## config.mk

```make
export PLATFORM = asap7
export DESIGN_NAME = multi_button_debouncer
export DESIGN_NICKNAME = d
export VERILOG_FILES = /design/src/rtl/multi_button_debouncer.sv
export SDC_FILE = /design/constraint.sdc
export NUM_CORES = 1
export LEC_CHECK = 0
export BUFFER_PORTS_ARGS = -buffer_cell BUFx2_ASAP7_75t_R
export CAP_MARGIN = 20
export CORE_ASPECT_RATIO = 1.2
export CORE_MARGIN = 1
export CORE_UTILIZATION = 40
export CORNER = TC
export DETAILED_ROUTE_END_ITERATION = 12
export MAX_ROUTING_LAYER = M5
export SLEW_MARGIN = 30
export SYNTH_ARGS = -nofsm -noshare
export SYNTH_HDL_FRONTEND = slang
export SYNTH_SLANG_ARGS = --single-unit
```

## constraint.sdc

```tcl
# times in ps, capacitances in fF
create_clock -name clk -period 400 [get_ports clk]
set_input_delay 80 -clock clk [delete_from_list [all_inputs] [get_ports clk]]
set_output_delay 80 -clock clk [all_outputs]
set_load 0.5 [all_outputs]
```

## src/rtl/multi_button_debouncer.sv

```systemverilog
// multi_button_debouncer: per-channel sync, debounce and hold/long/repeat event generation
module multi_button_debouncer #(
  parameter int NUM_CH          = 4,
  parameter int DEBOUNCE_CYCLES = 50000,
  parameter int LONG_CYCLES     = 50000000,
  parameter int REPEAT_CYCLES   = 10000000,
  parameter bit ACTIVE_LOW      = 1'b0
) (
  input  logic              clk,
  input  logic              reset_n,
  input  logic [NUM_CH-1:0] button_in,
  output logic [NUM_CH-1:0] btn_level,
  output logic [NUM_CH-1:0] btn_press,
  output logic [NUM_CH-1:0] btn_release,
  output logic [NUM_CH-1:0] btn_long,
  output logic [NUM_CH-1:0] btn_repeat
);
  localparam int DW   = $clog2(DEBOUNCE_CYCLES);
  localparam int LMAX = (LONG_CYCLES > 2) ? LONG_CYCLES : 2;
  localparam int HMAX = (REPEAT_CYCLES > LMAX) ? REPEAT_CYCLES : LMAX;
  localparam int HW   = $clog2(HMAX);
  typedef enum logic [1:0] {IDLE, HOLD, LONG} state_e;
  logic [NUM_CH-1:0] raw;
  assign raw = ACTIVE_LOW ? ~button_in : button_in;
  for (genvar c = 0; c < NUM_CH; c++) begin : g_ch
    logic          s1_q, s2_q, level_q, press_q, rel_q, long_q, rep_q, acc;
    logic [DW-1:0] dcnt_q, dcnt_d;
    logic [HW-1:0] hcnt_q;
    state_e        state_q;
    // acc marks the edge where a changed, stable input is accepted
    always_comb begin
      acc    = (s2_q != level_q) && (dcnt_q == DW'(DEBOUNCE_CYCLES - 1));
      dcnt_d = (s2_q == level_q || acc) ? '0 : dcnt_q + 1'b1;
    end
    always_ff @(posedge clk or negedge reset_n) begin
      if (!reset_n) begin
        s1_q    <= 1'b0;
        s2_q    <= 1'b0;
        dcnt_q  <= '0;
        level_q <= 1'b0;
        press_q <= 1'b0;
        rel_q   <= 1'b0;
        long_q  <= 1'b0;
        rep_q   <= 1'b0;
        hcnt_q  <= '0;
        state_q <= IDLE;
      end else begin
        s1_q    <= raw[c];
        s2_q    <= s1_q;
        dcnt_q  <= dcnt_d;
        level_q <= acc ? s2_q : level_q;
        press_q <= acc & s2_q;
        rel_q   <= acc & ~s2_q;
        long_q  <= 1'b0;
        rep_q   <= 1'b0;
        // a release overrides any terminal count landing on the same edge
        if (acc && !s2_q) begin
          state_q <= IDLE;
          hcnt_q  <= '0;
        end else begin
          case (state_q)
            IDLE: if (acc) begin
              state_q <= HOLD;
              hcnt_q  <= '0;
            end
            HOLD: if (hcnt_q == HW'(LONG_CYCLES - 1)) begin
              long_q  <= 1'b1;
              hcnt_q  <= '0;
              state_q <= LONG;
            end else hcnt_q <= hcnt_q + 1'b1;
            LONG: if (REPEAT_CYCLES > 0) begin
              if (hcnt_q == HW'(REPEAT_CYCLES - 1)) begin
                rep_q  <= 1'b1;
                hcnt_q <= '0;
              end else hcnt_q <= hcnt_q + 1'b1;
            end
            default: state_q <= IDLE;
          endcase
        end
      end
    end
    assign btn_level[c]   = level_q;
    assign btn_press[c]   = press_q;
    assign btn_release[c] = rel_q;
    assign btn_long[c]    = long_q;
    assign btn_repeat[c]  = rep_q;
  end
endmodule

```

After elaboration in Yosys (flattened, before gate mapping)
Index checks and enable logic that the tools add are counted.
- input bits: 6
- logic and storage cells: 196
- register bits after elaboration: 204
- bitwise operators: 12
- reductions and logical operators: 32
- equality and inequality tests: 40
- multiplexer cells: 64
- add/sub/neg operators: 8
- operators by type and width (operator ; number):
    2-to-1 mux 26 bit ; 16
    case mux 26 bit (3 select lines) ; 4
    adder 26 x 1 -> 26 bit (second input constant) ; 4
    == test 26 x 24 -> 1 bit (second input constant) ; 4
    == test 26 bit (second input constant) ; 4
    adder 16 x 1 -> 16 bit (second input constant) ; 4
    == test 16 bit (second input constant) ; 4
    2-to-1 mux 16 bit ; 4
    2-to-1 mux 1 bit ; 24
    2-to-1 mux 2 bit ; 12
    inequality test 3 bit (second input constant) ; 8
    case mux 2 bit (3 select lines) ; 4
    nonzero test 4 bit ; 4
    AND reduction 3 bit ; 4
    bitwise AND 1 bit ; 8
    == test 2 x 1 -> 1 bit (second input constant) ; 4
    == test 2 bit (second input constant) ; 4
    logical AND 1 bit ; 8
    zero test 2 bit ; 4
    inequality test 2 bit (second input constant) ; 4
    AND reduction 2 bit ; 4
    == test 1 bit ; 4
    zero test 1 bit ; 4
    logical OR 1 bit ; 4
    2 further kinds ; 8

Longest topological paths before layout
Gate-level depths: netlist of run 1.
- depth after elaboration: 5
- mapped depth: 11
- depth with buffers taken out: 9

Worst setup path after synthesis of run 1
No wires, ideal clock.
- kind: reg2reg
- start: reg g_ch[1].dcnt_q[0]
- end: reg g_ch[1].hcnt_q[5]
- period minus slack after synthesis: 429.0 ps
- stages on the path, launching flop included: 10
- data arrival time: 410.5 ps
- path buffers: 2
- setup time: 18.5 ps
- path slack: -29.0 ps
- cell sequence: DFFASRHQNx1 > OR4x1 > OR5x1 > OR5x1 > AO22x2 > BUFx6f > BUFx6f > OR3x1 > XOR2x2 > AND2x4
- cells in the longest elaborated chain, start to end: 5
- RTL lines (element ; line ; RTL):
    start: declaration ; 27 ; logic [DW-1:0] dcnt_q, dcnt_d;
    start signal: assignment ; 50 ; dcnt_q <= dcnt_d;
    == test 16 bit * ; 32 ; acc = (s2_q != level_q) && (dcnt_q == DW'(DEBOUNCE_CYCLES - 1));
    logical AND 1 bit * ; 32 ;
    logical AND 1 bit ; 57 ; if (acc && !s2_q) begin
    inequality test 3 bit (no source line) or nonzero test 4 bit (tied branches) ; - ;
    AND reduction 2 bit (no source line) ; - ;
    end signal: assignment ; 70 ; end else hcnt_q <= hcnt_q + 1'b1;
    end signal: assignment ; 75 ; end else hcnt_q <= hcnt_q + 1'b1;
    end: declaration ; 28 ; logic [HW-1:0] hcnt_q;
Every way passes the cells marked *; elsewhere a longest branch is shown, timed or not.
A chain may end at the register's enable or synchronous reset.

Final worst setup path of run 1
- start: reg g_ch[1].dcnt_q[3]
- end: reg g_ch[1].hcnt_q[19]
The elaborated chain is that of the path after synthesis.

==> results by group, run 1 <==
Worst setup path
  – Cell depth of the worst setup path: 8
  – R2R Path End: g_ch[1].hcnt_q[19]$_DFFE_PN0P_
  – CP endpoint kind: register
  – Critical Path RT: 473 ps
  – Worst setup startpoint: g_ch[1].dcnt_q[3]$_DFF_PN0_
  – Most used cell, CP: OR5x1
  – Largest stage delay, worst path: 63 ps
  – Crit-path max FO: 13
  – WS Path Type: reg2reg
  – Buffers and inverters on the worst path: 2
  – Critical Path, Cell by Cell: OR4x1, OR5x1, OR5x1, BUFx3, OA211x2, OR3x2, BUFx6f, AND2x2
  – Critical path's top delay family: simple AND/OR/NAND/NOR gates
  – Worst r2r src: g_ch[1].dcnt_q[3]$_DFF_PN0_
  – Data arrival, critical path: 459 ps
  – Worst R2R Setup Slack: 14 ps
  – Reg2Reg Depth: 8
  – Slowest cell on crit path: DFFASRHQNx1
  – Worst Setup EP: g_ch[1].hcnt_q[19]$_DFFE_PN0P_
  – Critical Path Source Type: register

Drt
  – DRC viols: 0
  – Initial DRC count: 295
  – Vias per std cell: 6.80
  – Routed len/inst: roughly 1.8 µm
  – M3 WL: 1360 µm
  – Drt first pass iters: 4
  – Antenna Nets Post-Route: 0
  – DR vias: 10,100
  – Wire length on M2: approximately 1100 µm
  – Wire length on M4: 141 µm
  – Final wirelength: 2640 µm

Clock network
  – CTS root buffer: BUFx8
  – Clk buf depth: 3
  – TritonCTS clock tree: done
  – Clk slew on worst S/H paths: 16 ps
  – Sink Count: between 200 and 250
  – H-tree levels: 1
  – Worst-skew pair later-pin latency: 83 ps
  – CTS Buf Count: 14

GRT
  – Grt M2 use: 15.7%
  – Pin count of the biggest net entering global routing: 52
  – Global Route M4 Usage: 1.07%
  – Grt ovf: 0
  – Gr usage total: 8.63%
  – Vias in the first global route: 9,413
  – Global-route wire length before repair: 4380 µm
  – Top Usage Layer GRT: M2
  – M3 GRT Util: 14.3%

Synthesis
  – Sequential fraction of the synthesis area: between 40% and 50%
  – Distinct cells, synth: 35
  – Flops & latches, synth: 204
  – Mapped Cells: about 1,100
  – Post-synthesis cell area: 157 µm²
  – Synth async-reset ratio: 100%
  – Syn Area/Cell: about 0.15 µm²
  – Ys Warns: 1
  – Ys flop type: DFFASRHQNx1

STA
  – Fin Setup TNS: 0 ps
  – Fin worst setup slack: 14.0 ps
  – Max-slew headroom: 66.0%
  – Final Max Slew Viols: 0
  – RSZ-0062 raised after global routing: false
  – Final Setup Violations: 0
  – Post-Route Skew: 7.91 ps
  – Fin. Hold Viols: 0
  – Final min period: 386 ps
  – Fmax: between 2000 and 3000 MHz
  – Slew @ Worst Pin: 109 ps
  – Tcrit/Tclk final: 96.5%

Finish
  – Core Util, Final: 46.2%
  – Finished Cell Area: 180 µm²
  – Share of cells above drive strength 1: 24.3%
  – Area delta synth->final: 14.4%
  – Reg area: 77.3 µm²
  – Nets: 1,324
  – Antenna diode instance count: 0
  – # fillers: around 2,000
  – Multi-input gate area: 72.0 µm²

Floorplanning
  – # rows: 80
  – Core Area: about 390 µm²
  – Die area: 477 µm²
  – Width of the die: 20.1 µm
  – Initial Utilization: 40.4%
  – Die extent in y: approximately 24 µm
  – IO Count: 26

Worst hold path
  – Worst Hold Class: in2async

Place
  – I/O Buffers: 25
  – DP HPWL: 1840 µm
  – RD Place Congestion: 0.583
  – Area after DPL: 174 µm²
  – Pre-CTS setup slack: roughly 2.2 ps

Flow run
  – Max-Cap Viols: 0

Power
  – Max VDD drop: 0.00271 V
  – Tot Pwr: 0.858 mW
  – Pleak: between 100 and 150 nW
  – Cell Pwr Density: 4760 mW/mm²

Status
  – Status: finished, final reports clean
[repair_timing]
item	in CTS	in global routing
hold buffers	4	0
endpoints found under the hold margin	4	0
gates cloned	1	0
resized for setup	0	2
endpoints found under the setup margin	3	19
setup buffers	0	1
pin swaps	1	1
[cells in the final DEF (no fill, tap or decap), types with 43 or more instances in the layout]
master / n
DFFASRHQNx1: 204
TIEHIx1: 204
AND3x1: 120
INVx1: 103
NAND2x1: 72
AND2x2: 71
OR3x1: 69
BUFx3: 55
OR4x1: 48
OAI21x1: 43
[through the flow]
step | std cells | hold slack (ps)
3_5_place_dp | 1456 | 47.0
6_report | 1485 | 9.92
3_3_place_gp | 1456 | 46.7
2_1_floorplan | 1261 | 46.6
5_1_grt | 1485 | 9.90
4_1_cts | 1484 | 9.32
[flip-flops by register name, summed over array words and instances (netlist names)]
name and flops:
g_ch.s1_q 4, g_ch.press_q 4, g_ch.rel_q 4, g_ch.rep_q 4, g_ch.level_q 4, g_ch.long_q 4
g_ch.hcnt_q 104, g_ch.s2_q 4, g_ch.state_q 8, g_ch.dcnt_q 64
[per-layer routing]
metal  share of wire, %  vias to the layer above
M7                    0                        -
M6                    0                        0
M5                  1.4                        0
M4                  5.3                       31
M3                   52                      279
M2                   42                     5836
M1                    -                     3950
[report_power, final]
part | internal (mW) | total, mW | switching, mW
clock network | 0.252 | 0.469 | 0.217
registers | 0.340 | 0.344 | 0.00398
logic | 0.0116 | 0.0452 | 0.0335
total | 0.603 | 0.858 | 0.254
[layout make-up]
cell class | instances | area share, %
flip-flops and latches | 204 | 42.9
multi-input cells | 702 | 40.0
tie cells | 204 | 4.96
repair buffers | 87 | 4.11
clock buffers | 19 | 2.65
well taps | 160 | 2.59
inverters | 105 | 2.57
clock inverters | 4 | 0.211
[worst min path at each step]
stage / slack (ps) / from / endpoint
finish: 10 / reset_n / g_ch[0].press_q$_DFF_PN0_
detailed placement: 47 / g_ch[1].s1_q$_DFF_PN0_ / g_ch[1].s2_q$_DFF_PN0_
global placement: 47 / g_ch[1].s1_q$_DFF_PN0_ / g_ch[1].s2_q$_DFF_PN0_
CTS: 9 / reset_n / g_ch[0].press_q$_DFF_PN0_
global route: 10 / reset_n / g_ch[0].press_q$_DFF_PN0_
floorplan: 47 / g_ch[0].s1_q$_DFF_PN0_ / g_ch[0].s2_q$_DFF_PN0_
[worst register-to-register path, stage by stage, from the launching register on]
cell         delay, ps
DFFASRHQNx1         63
OR4x1               43
OR5x1               43
OR5x1               58
BUFx3               27
OA211x2             35
OR3x2               51
BUFx6f              32
AND2x2              25
[cell families (layout without fill, tap and decap cells)]
kind of cell / after synthesis / after routing / synth area share [%]
other: 1 / 204 / 0.0278
xor gates and xnor gates: 64 / 64 / 6.54
AOI/OAI and AO/OA: 111 / 112 / 7.97
DFF: 204 / 204 / 49.1
and+or+nand+nor: 526 / 526 / 31.1
buffers and inverters: 152 / 215 / 5.22
[synth_stat cells (3+ instances only)]
library cell | number | area [µm²]
AOI21x1 | 6 | 0.700
NOR2x1 | 28 | 2.45
OR3x1 | 70 | 6.12
OA211x2 | 19 | 2.22
XOR2x2 | 34 | 5.45
AND4x1 | 32 | 3.27
NOR3x1 | 5 | 0.802
NAND3x1 | 3 | 0.481
OR2x2 | 37 | 3.24
BUFx2 | 43 | 3.13
OAI21x1 | 43 | 5.02
NAND2x1 | 72 | 6.30
OR4x1 | 48 | 4.90
AND3x1 | 120 | 10.5
INVx1 | 103 | 4.51
OR5x1 | 22 | 2.57
AND2x2 | 71 | 6.21
XNOR2x2 | 28 | 4.49
DFFASRHQNx1 | 204 | 77.3
OA21x2 | 13 | 1.33
AND5x1 | 15 | 1.75
AO21x1 | 22 | 1.92
No activity file was read; power rests on OpenSTA's default activity.
==> inputs of run 2 (changes only) <==
ABC_AREA = 1   (was not set)
CORE_UTILIZATION = 50   (was 40)
MAX_ROUTING_LAYER = not set   (was M5)
PLACE_DENSITY = 0.71   (was not set)
==> run 2 against run 1 <==
  * Cell count increased by 26%
  * Die area increased by 2.7%
  * Critical path depth increased by 2
  * Largest cell class is now multi-input gates
  * Largest power group unchanged
==> results by group, run 2 <==
Status
  – Status: finished, final reports clean

Finish
  – Final Non-Filler Cells: 1,867
  – Share of cells above drive strength 1: 15.8%
  – Core Util, Final: 55.0%
  – Reg with most FFs: g_ch.hcnt_q
  – Nets: 1,705
  – Largest regs: g_ch.hcnt_q x104, g_ch.dcnt_q x64, g_ch.state_q x8
  – Flip-flop count of the largest register after layout: 104
  – Area delta synth->final: 8.61%
  – Commonest non-fill, non-tap cells in the layout: INVx1 (219), DFFASRHQNx1 (204), TIEHIx1 (204)
  – Antenna diode instance count: 0
  – Commonest non-fill, non-tap cell in the layout: INVx1

Worst setup path
  – Crit-path max FO: 24
  – Slowest cell on crit path: DFFASRHQNx1
  – WS Path Type: reg2reg
  – Data arrival, critical path: 396 ps
  – Buffers and inverters on the worst path: 2
  – Critical path's top delay family: simple AND/OR/NAND/NOR gates
  – Critical Path RT: 458 ps
  – Worst r2r src: g_ch[0].hcnt_q[12]$_DFFE_PN0P_
  – Critical Path, Cell by Cell: NOR2x2, AND2x2, NAND2x1, INVx1, NAND2x1, OAI21x1, NAND2x2, OAI21x1, BUFx3, OAI21x1
  – Largest stage delay, worst path: around 82 ps
  – Critical Path Source Type: register
  – Worst setup startpoint: g_ch[0].hcnt_q[12]$_DFFE_PN0P_
  – CP endpoint kind: register
  – Most used cell, CP: OAI21x1

Synthesis
  – Sequential fraction of the synthesis area: 38.2%
  – Post-synth top area share: 38.2%
  – Flops & latches, synth: 204
  – Ys Warns: 1
  – Synth async-reset ratio: between 90% and 100%
  – Synth area leaders: DFFASRHQNx1 (38%), OAI21x1 (9.6%), NAND2x1 (8.3%), XOR2x2 (7.0%), NOR2x1 (6.0%)
  – Distinct cells, synth: 36
  – Post-synthesis cell area: 203 µm²
  – Top-count cell post-synth: INVx1
  – Synth cell count leaders: INVx1 (219), DFFASRHQNx1 (204), NAND2x1 (192)
  – Ys flop type: DFFASRHQNx1
  – Largest area contributor in the netlist: DFFASRHQNx1
  – Mapped Cells: 1,486
  – Syn Area/Cell: 0.136 µm²

Flow run
  – Max-Cap Viols: 0

Floorplanning
  – # rows: 81
  – Die extent in y: 24.1 µm
  – Initial Utilization: 50.6%
  – Width of the die: between 20 and 25 µm
  – Core Area: 400 µm²
  – Die area: 490 µm²
  – IO Count: 26

GRT
  – Vias in the first global route: 12,100
  – Grt ovf: 0
  – Pin count of the biggest net entering global routing: 66
  – Gr usage total: 8.17%
  – Global-route wire length before repair: 5550 µm

Place
  – Pre-CTS setup slack: approximately 63 ps
  – Inst Count DP: 1,842
  – DP HPWL: 2380 µm
  – RD Place Congestion: 0.561
  – I/O Buffers: 25

Drt
  – DRC viols: 0
  – DR vias: roughly 13,000
  – Drt first pass iters: 4
  – Final wirelength: 3230 µm
  – Antenna Nets Post-Route: 0
  – Initial DRC count: 303
  – Routed len/inst: 1.73 µm
  – Vias per std cell: around 6.7

STA
  – Max-slew headroom: 43.3%
  – Fin. Hold Viols: 0
  – Final min period: 339 ps
  – Fin worst setup slack: 61.2 ps
  – Hold slack: between 10 and 15 ps
  – Fin Setup TNS: 0 ps
  – Tcrit/Tclk final: between 80 and 90%
  – RSZ-0062 raised after global routing: false
  – Fmax: 2950 MHz
  – Final Setup Violations: 0
  – Post-Route Skew: 6.89 ps
  – Slew @ Worst Pin: 181 ps
  – Final Max Slew Viols: 0

Clock network
  – Post-CTS Setup Repair Bufs: 0
  – H-tree levels: 1
  – CTS root buffer: BUFx8
  – CTS Buf Count: 13
  – TritonCTS clock tree: done
  – Sink Count: 204
  – Clk slew on worst S/H paths: 16 ps
  – Worst-skew pair later-pin latency: between 80 and 90 ps
  – Clk buf depth: 3

Power
  – Max VDD drop: roughly 0.0029 V
  – Pleak: roughly 160 nW
  – Cell Pwr Density: 3830 mW/mm²

Worst hold path
  – Worst Hold Class: in2async
-- run 2: area by class of cell --
cell class	count	area, µm²
clock buffer	18	4.56
timing repair buffer	50	4.46
sequential	204	77.3
multi-input combinational	1000	110
tie	204	8.92
fill	2126	180
inverter	226	10.0
tap	162	4.72
clock inverter	3	0.262
-- run 2: what timing repair did --
| action | CTS | global route |
|---|---|---|
| resized for setup | 0 | 0 |
| endpoints found under the hold margin | 4 | 0 |
| hold buffers | 4 | 0 |
-- run 2: where the power goes --
group / internal (mW) / switching [mW]
sequential: 0.339 / 0.00424
clock: 0.242 / 0.214
combinational: 0.00943 / 0.0347
-- run 2: cell families after synthesis --
family | share of synthesized area [%]
DFF | 38.2
and+or+nand+nor | 34.2
buffers and inverters | 7.62
xor gates and xnor gates | 7.53
AOI/OAI and AO/OA | 12.5
other | 0.0216
-- run 2: metal layers --
metal	global-route usage, %	up-vias	routed length [µm]
M7	0	-	0
M6	0	0	0
M1	-	4956	-
M5	1.33	0	56
M4	1.02	42	159
M3	18.5	384	1770
M2	18.6	7151	1240
-- run 2: stage by stage --
step	power (mW)	cell area, µm²
final	0.843	220
after global routing	0.874	220
after CTS	0.853	220
after detailed placement	0.395	215
after global placement	0.395	215
after floorplan	0.379	212
-- run 2: final timing paths --
check / end / slack [ps] / cells past startpoint
max: g_ch[0].hcnt_q[18]$_DFFE_PN0P_ / 61 / 10
min: g_ch[1].dcnt_q[10]$_DFF_PN0_ / 11 / 1
max reg2reg: g_ch[0].hcnt_q[18]$_DFFE_PN0P_ / 61 / 10
min reg2reg: g_ch[0].s2_q$_DFF_PN0_ / 46 / 1
max in group asynchronous: g_ch[3].hcnt_q[17]$_DFFE_PN0P_ / 245 / 2
min in group clk: g_ch[2].s1_q$_DFF_PN0_ / 15 / 2
==> inputs of run 3 (changes only) <==
ABC_AREA = 0   (was 1)
PLACE_DENSITY = 0.68   (was 0.71)
clock period = 340 ps   (was 400 ps; I/O delays follow)
==> run 3 against run 2 <==
  * The run now ends with setup timing unresolved
  * Utilization is 9.3 points higher
  * Count of clock-buffer cells in the layout is 22 higher
  * Clock skew is 2.3 ps higher
  * Sequential power is 17% higher
  * Cell count is 11% lower
  * Combinational power is 48% higher
  * Largest cell class is now sequential cells
==> results by group, run 3 (synthesis gave the netlist of run 1 again) <==
Finish
  – # fillers: around 1,600
  – Reg with most FFs: g_ch.hcnt_q
  – Commonest non-fill, non-tap cell in the layout: BUFx3
  – Antenna diode instance count: 0
  – Nets: 1,513
  – Flip-flop count of the largest register after layout: 104
  – Largest regs: g_ch.hcnt_q x104, g_ch.dcnt_q x64, g_ch.state_q x8
  – Area delta synth->final: 26.5%
  – Finished Cell Area: 199 µm²
  – Share of cells above drive strength 1: 35.0%
  – Commonest non-fill, non-tap cells in the layout: BUFx3 (205), DFFASRHQNx1 (204), TIEHIx1 (204)

Worst setup path
  – Worst R2R Setup Slack: -27 ps
  – Reg2Reg Depth: 7
  – Worst r2r src: g_ch[1].dcnt_q[2]$_DFF_PN0_
  – Crit-path max FO: 5
  – R2R Path End: g_ch[1].hcnt_q[25]$_DFFE_PN0P_
  – Critical Path Source Type: register
  – CP endpoint kind: register
  – Data arrival, critical path: ~440 ps
  – Critical Path RT: 418 ps
  – WS Path Type: reg2reg

Clock network
  – TritonCTS clock tree: done
  – Clk buf depth: 3
  – CTS Buf Count: 25
  – Worst-skew pair later-pin latency: roughly 99 ps
  – CTS root buffer: BUFx4
  – Clk slew on worst S/H paths: 14 ps
  – H-tree levels: 1
  – Sink Count: approximately 200

STA
  – RSZ-0062 raised after global routing: true
  – Fin Setup TNS: -619 ps
  – Fmax: roughly 2700 MHz
  – Fin worst setup slack: -26.8 ps
  – Slew @ Worst Pin: 127 ps
  – Fin. Hold Viols: 0
  – Tcrit/Tclk final: 108%
  – Final Max Slew Viols: 0
  – Final min period: between 300 and 400 ps
  – Final Setup Violations: 34
  – Post-Route Skew: slightly above 9 ps
  – Max-slew headroom: 60.4%

Drt
  – Initial DRC count: 199
  – Wire length on M2: 1040 µm
  – Routed len/inst: 1.72 µm
  – Final wirelength: approximately 2900 µm
  – Wire length on M4: 205 µm
  – Vias per std cell: 6.71
  – Drt first pass iters: 4
  – M3 WL: 1550 µm
  – Antenna Nets Post-Route: 0
  – DR vias: between 10,000 and 15,000
  – DRC viols: 0

GRT
  – Gr usage total: 8.99%
  – Vias in the first global route: 10,500
  – Global-route wire length before repair: between 4000 and 5000 µm
  – Pin count of the biggest net entering global routing: 44
  – Grt ovf: 0

Power
  – Max VDD drop: ~0.0034 V
  – Pleak: 175 nW
  – Cell Pwr Density: 5470 mW/mm²

Place
  – I/O Buffers: 25
  – Pre-CTS setup slack: -45.9 ps
  – RD Place Congestion: 0.565
  – Area after DPL: ~190 µm²
  – DP HPWL: 1980 µm

Status
  – Failing checks: setup timing
  – Status: complete, but fails checks

Floorplanning
  – Core Area: 310 µm²
  – # rows: 71
  – Width of the die: 18.2 µm
  – IO Count: 26
  – Die extent in y: 21.4 µm
  – Die area: around 390 µm²
  – Initial Utilization: 50.9%

Worst hold path
  – Worst Hold Class: in2reg
  – Hold Path End: g_ch[2].s1_q$_DFF_PN0_
  – Worst Hold Launch: button_in[2]
  – Worst hold path stage count: 3

Flow run
  – Max-Cap Viols: 0
[run 3: worst max path at each step]
stage / from / to / slack (ps) / cells past startpoint
after floorplan: g_ch[1].dcnt_q[0]$_DFF_PN0_ / g_ch[1].hcnt_q[5]$_DFFE_PN0P_ / -77 / 9
after global placement: g_ch[1].dcnt_q[0]$_DFF_PN0_ / g_ch[1].hcnt_q[18]$_DFFE_PN0P_ / -42 / 8
after global routing: g_ch[1].dcnt_q[2]$_DFF_PN0_ / g_ch[1].hcnt_q[25]$_DFFE_PN0P_ / -35 / 7
final: g_ch[1].dcnt_q[2]$_DFF_PN0_ / g_ch[1].hcnt_q[25]$_DFFE_PN0P_ / -27 / 7
after detailed placement: g_ch[1].dcnt_q[1]$_DFF_PN0_ / g_ch[1].hcnt_q[18]$_DFFE_PN0P_ / -46 / 8
after CTS: g_ch[1].dcnt_q[2]$_DFF_PN0_ / g_ch[1].hcnt_q[25]$_DFFE_PN0P_ / -25 / 7
[run 3: layout make-up]
cell class	instances	area (µm²)	area share, %
Sequential cell	204	77.3	38.8
Multi-Input combinational cell	705	73.9	37.1
Timing Repair Buffer	262	23.3	11.7
Tie cell	204	8.92	4.48
Clock buffer	40	6.52	3.27
Inverter	105	4.68	2.35
Tap cell	142	4.14	2.08
Clock inverter	3	0.233	0.117
[run 3: power by group]
part           switching, mW  internal (mW)
clock                  0.252          0.368
combinational         0.0434         0.0219
sequential           0.00333          0.399
total                  0.299          0.789
[run 3: per-stage QoR]
stage / util [%] / std cells / hold slack, ps / power [mW]
2_1_floorplan: - / 1261 / 46.6 / 0.445
3_3_place_gp: 60.1 / 1559 / 46.9 / 0.470
3_5_place_dp: 60.1 / 1559 / 47.5 / 0.470
4_1_cts: 63.4 / 1638 / 1.34 / 1.09
5_1_grt: 64.3 / 1665 / 0.513 / 1.13
6_report: 64.3 / 1665 / 7.10 / 1.09
[run 3: metal layers]
layer / up-vias / global-route usage, % / share of wire [%]
M4: 63 / 1.63 / 7.2
M6: 0 / 0 / 0
M5: 0 / 1.81 / 2.3
M3: 465 / 19.9 / 54
M1: 4345 / - / -
M2: 6304 / 20.3 / 36
M7: - / 0 / 0
[run 3: worst max-delay path, cell delays in order, from the launching register on]
cell,delay [ps]
DFFASRHQNx1,62
OR4x1,44
OR5x1,42
OR5x1,52
AO22x2,42
OR5x1,50
XOR2x2,35
AND2x2,19
[run 3: timing repair]
action / CTS / global route
gates cloned: 6 / 0
endpoints found under the hold margin: 43 / 14
setup buffers: 17 / 25
gates resized for setup: 10 / 10
setup endpoints to repair: 52 / 68
pin swaps: 25 / 40
hold buffers: 13 / 2
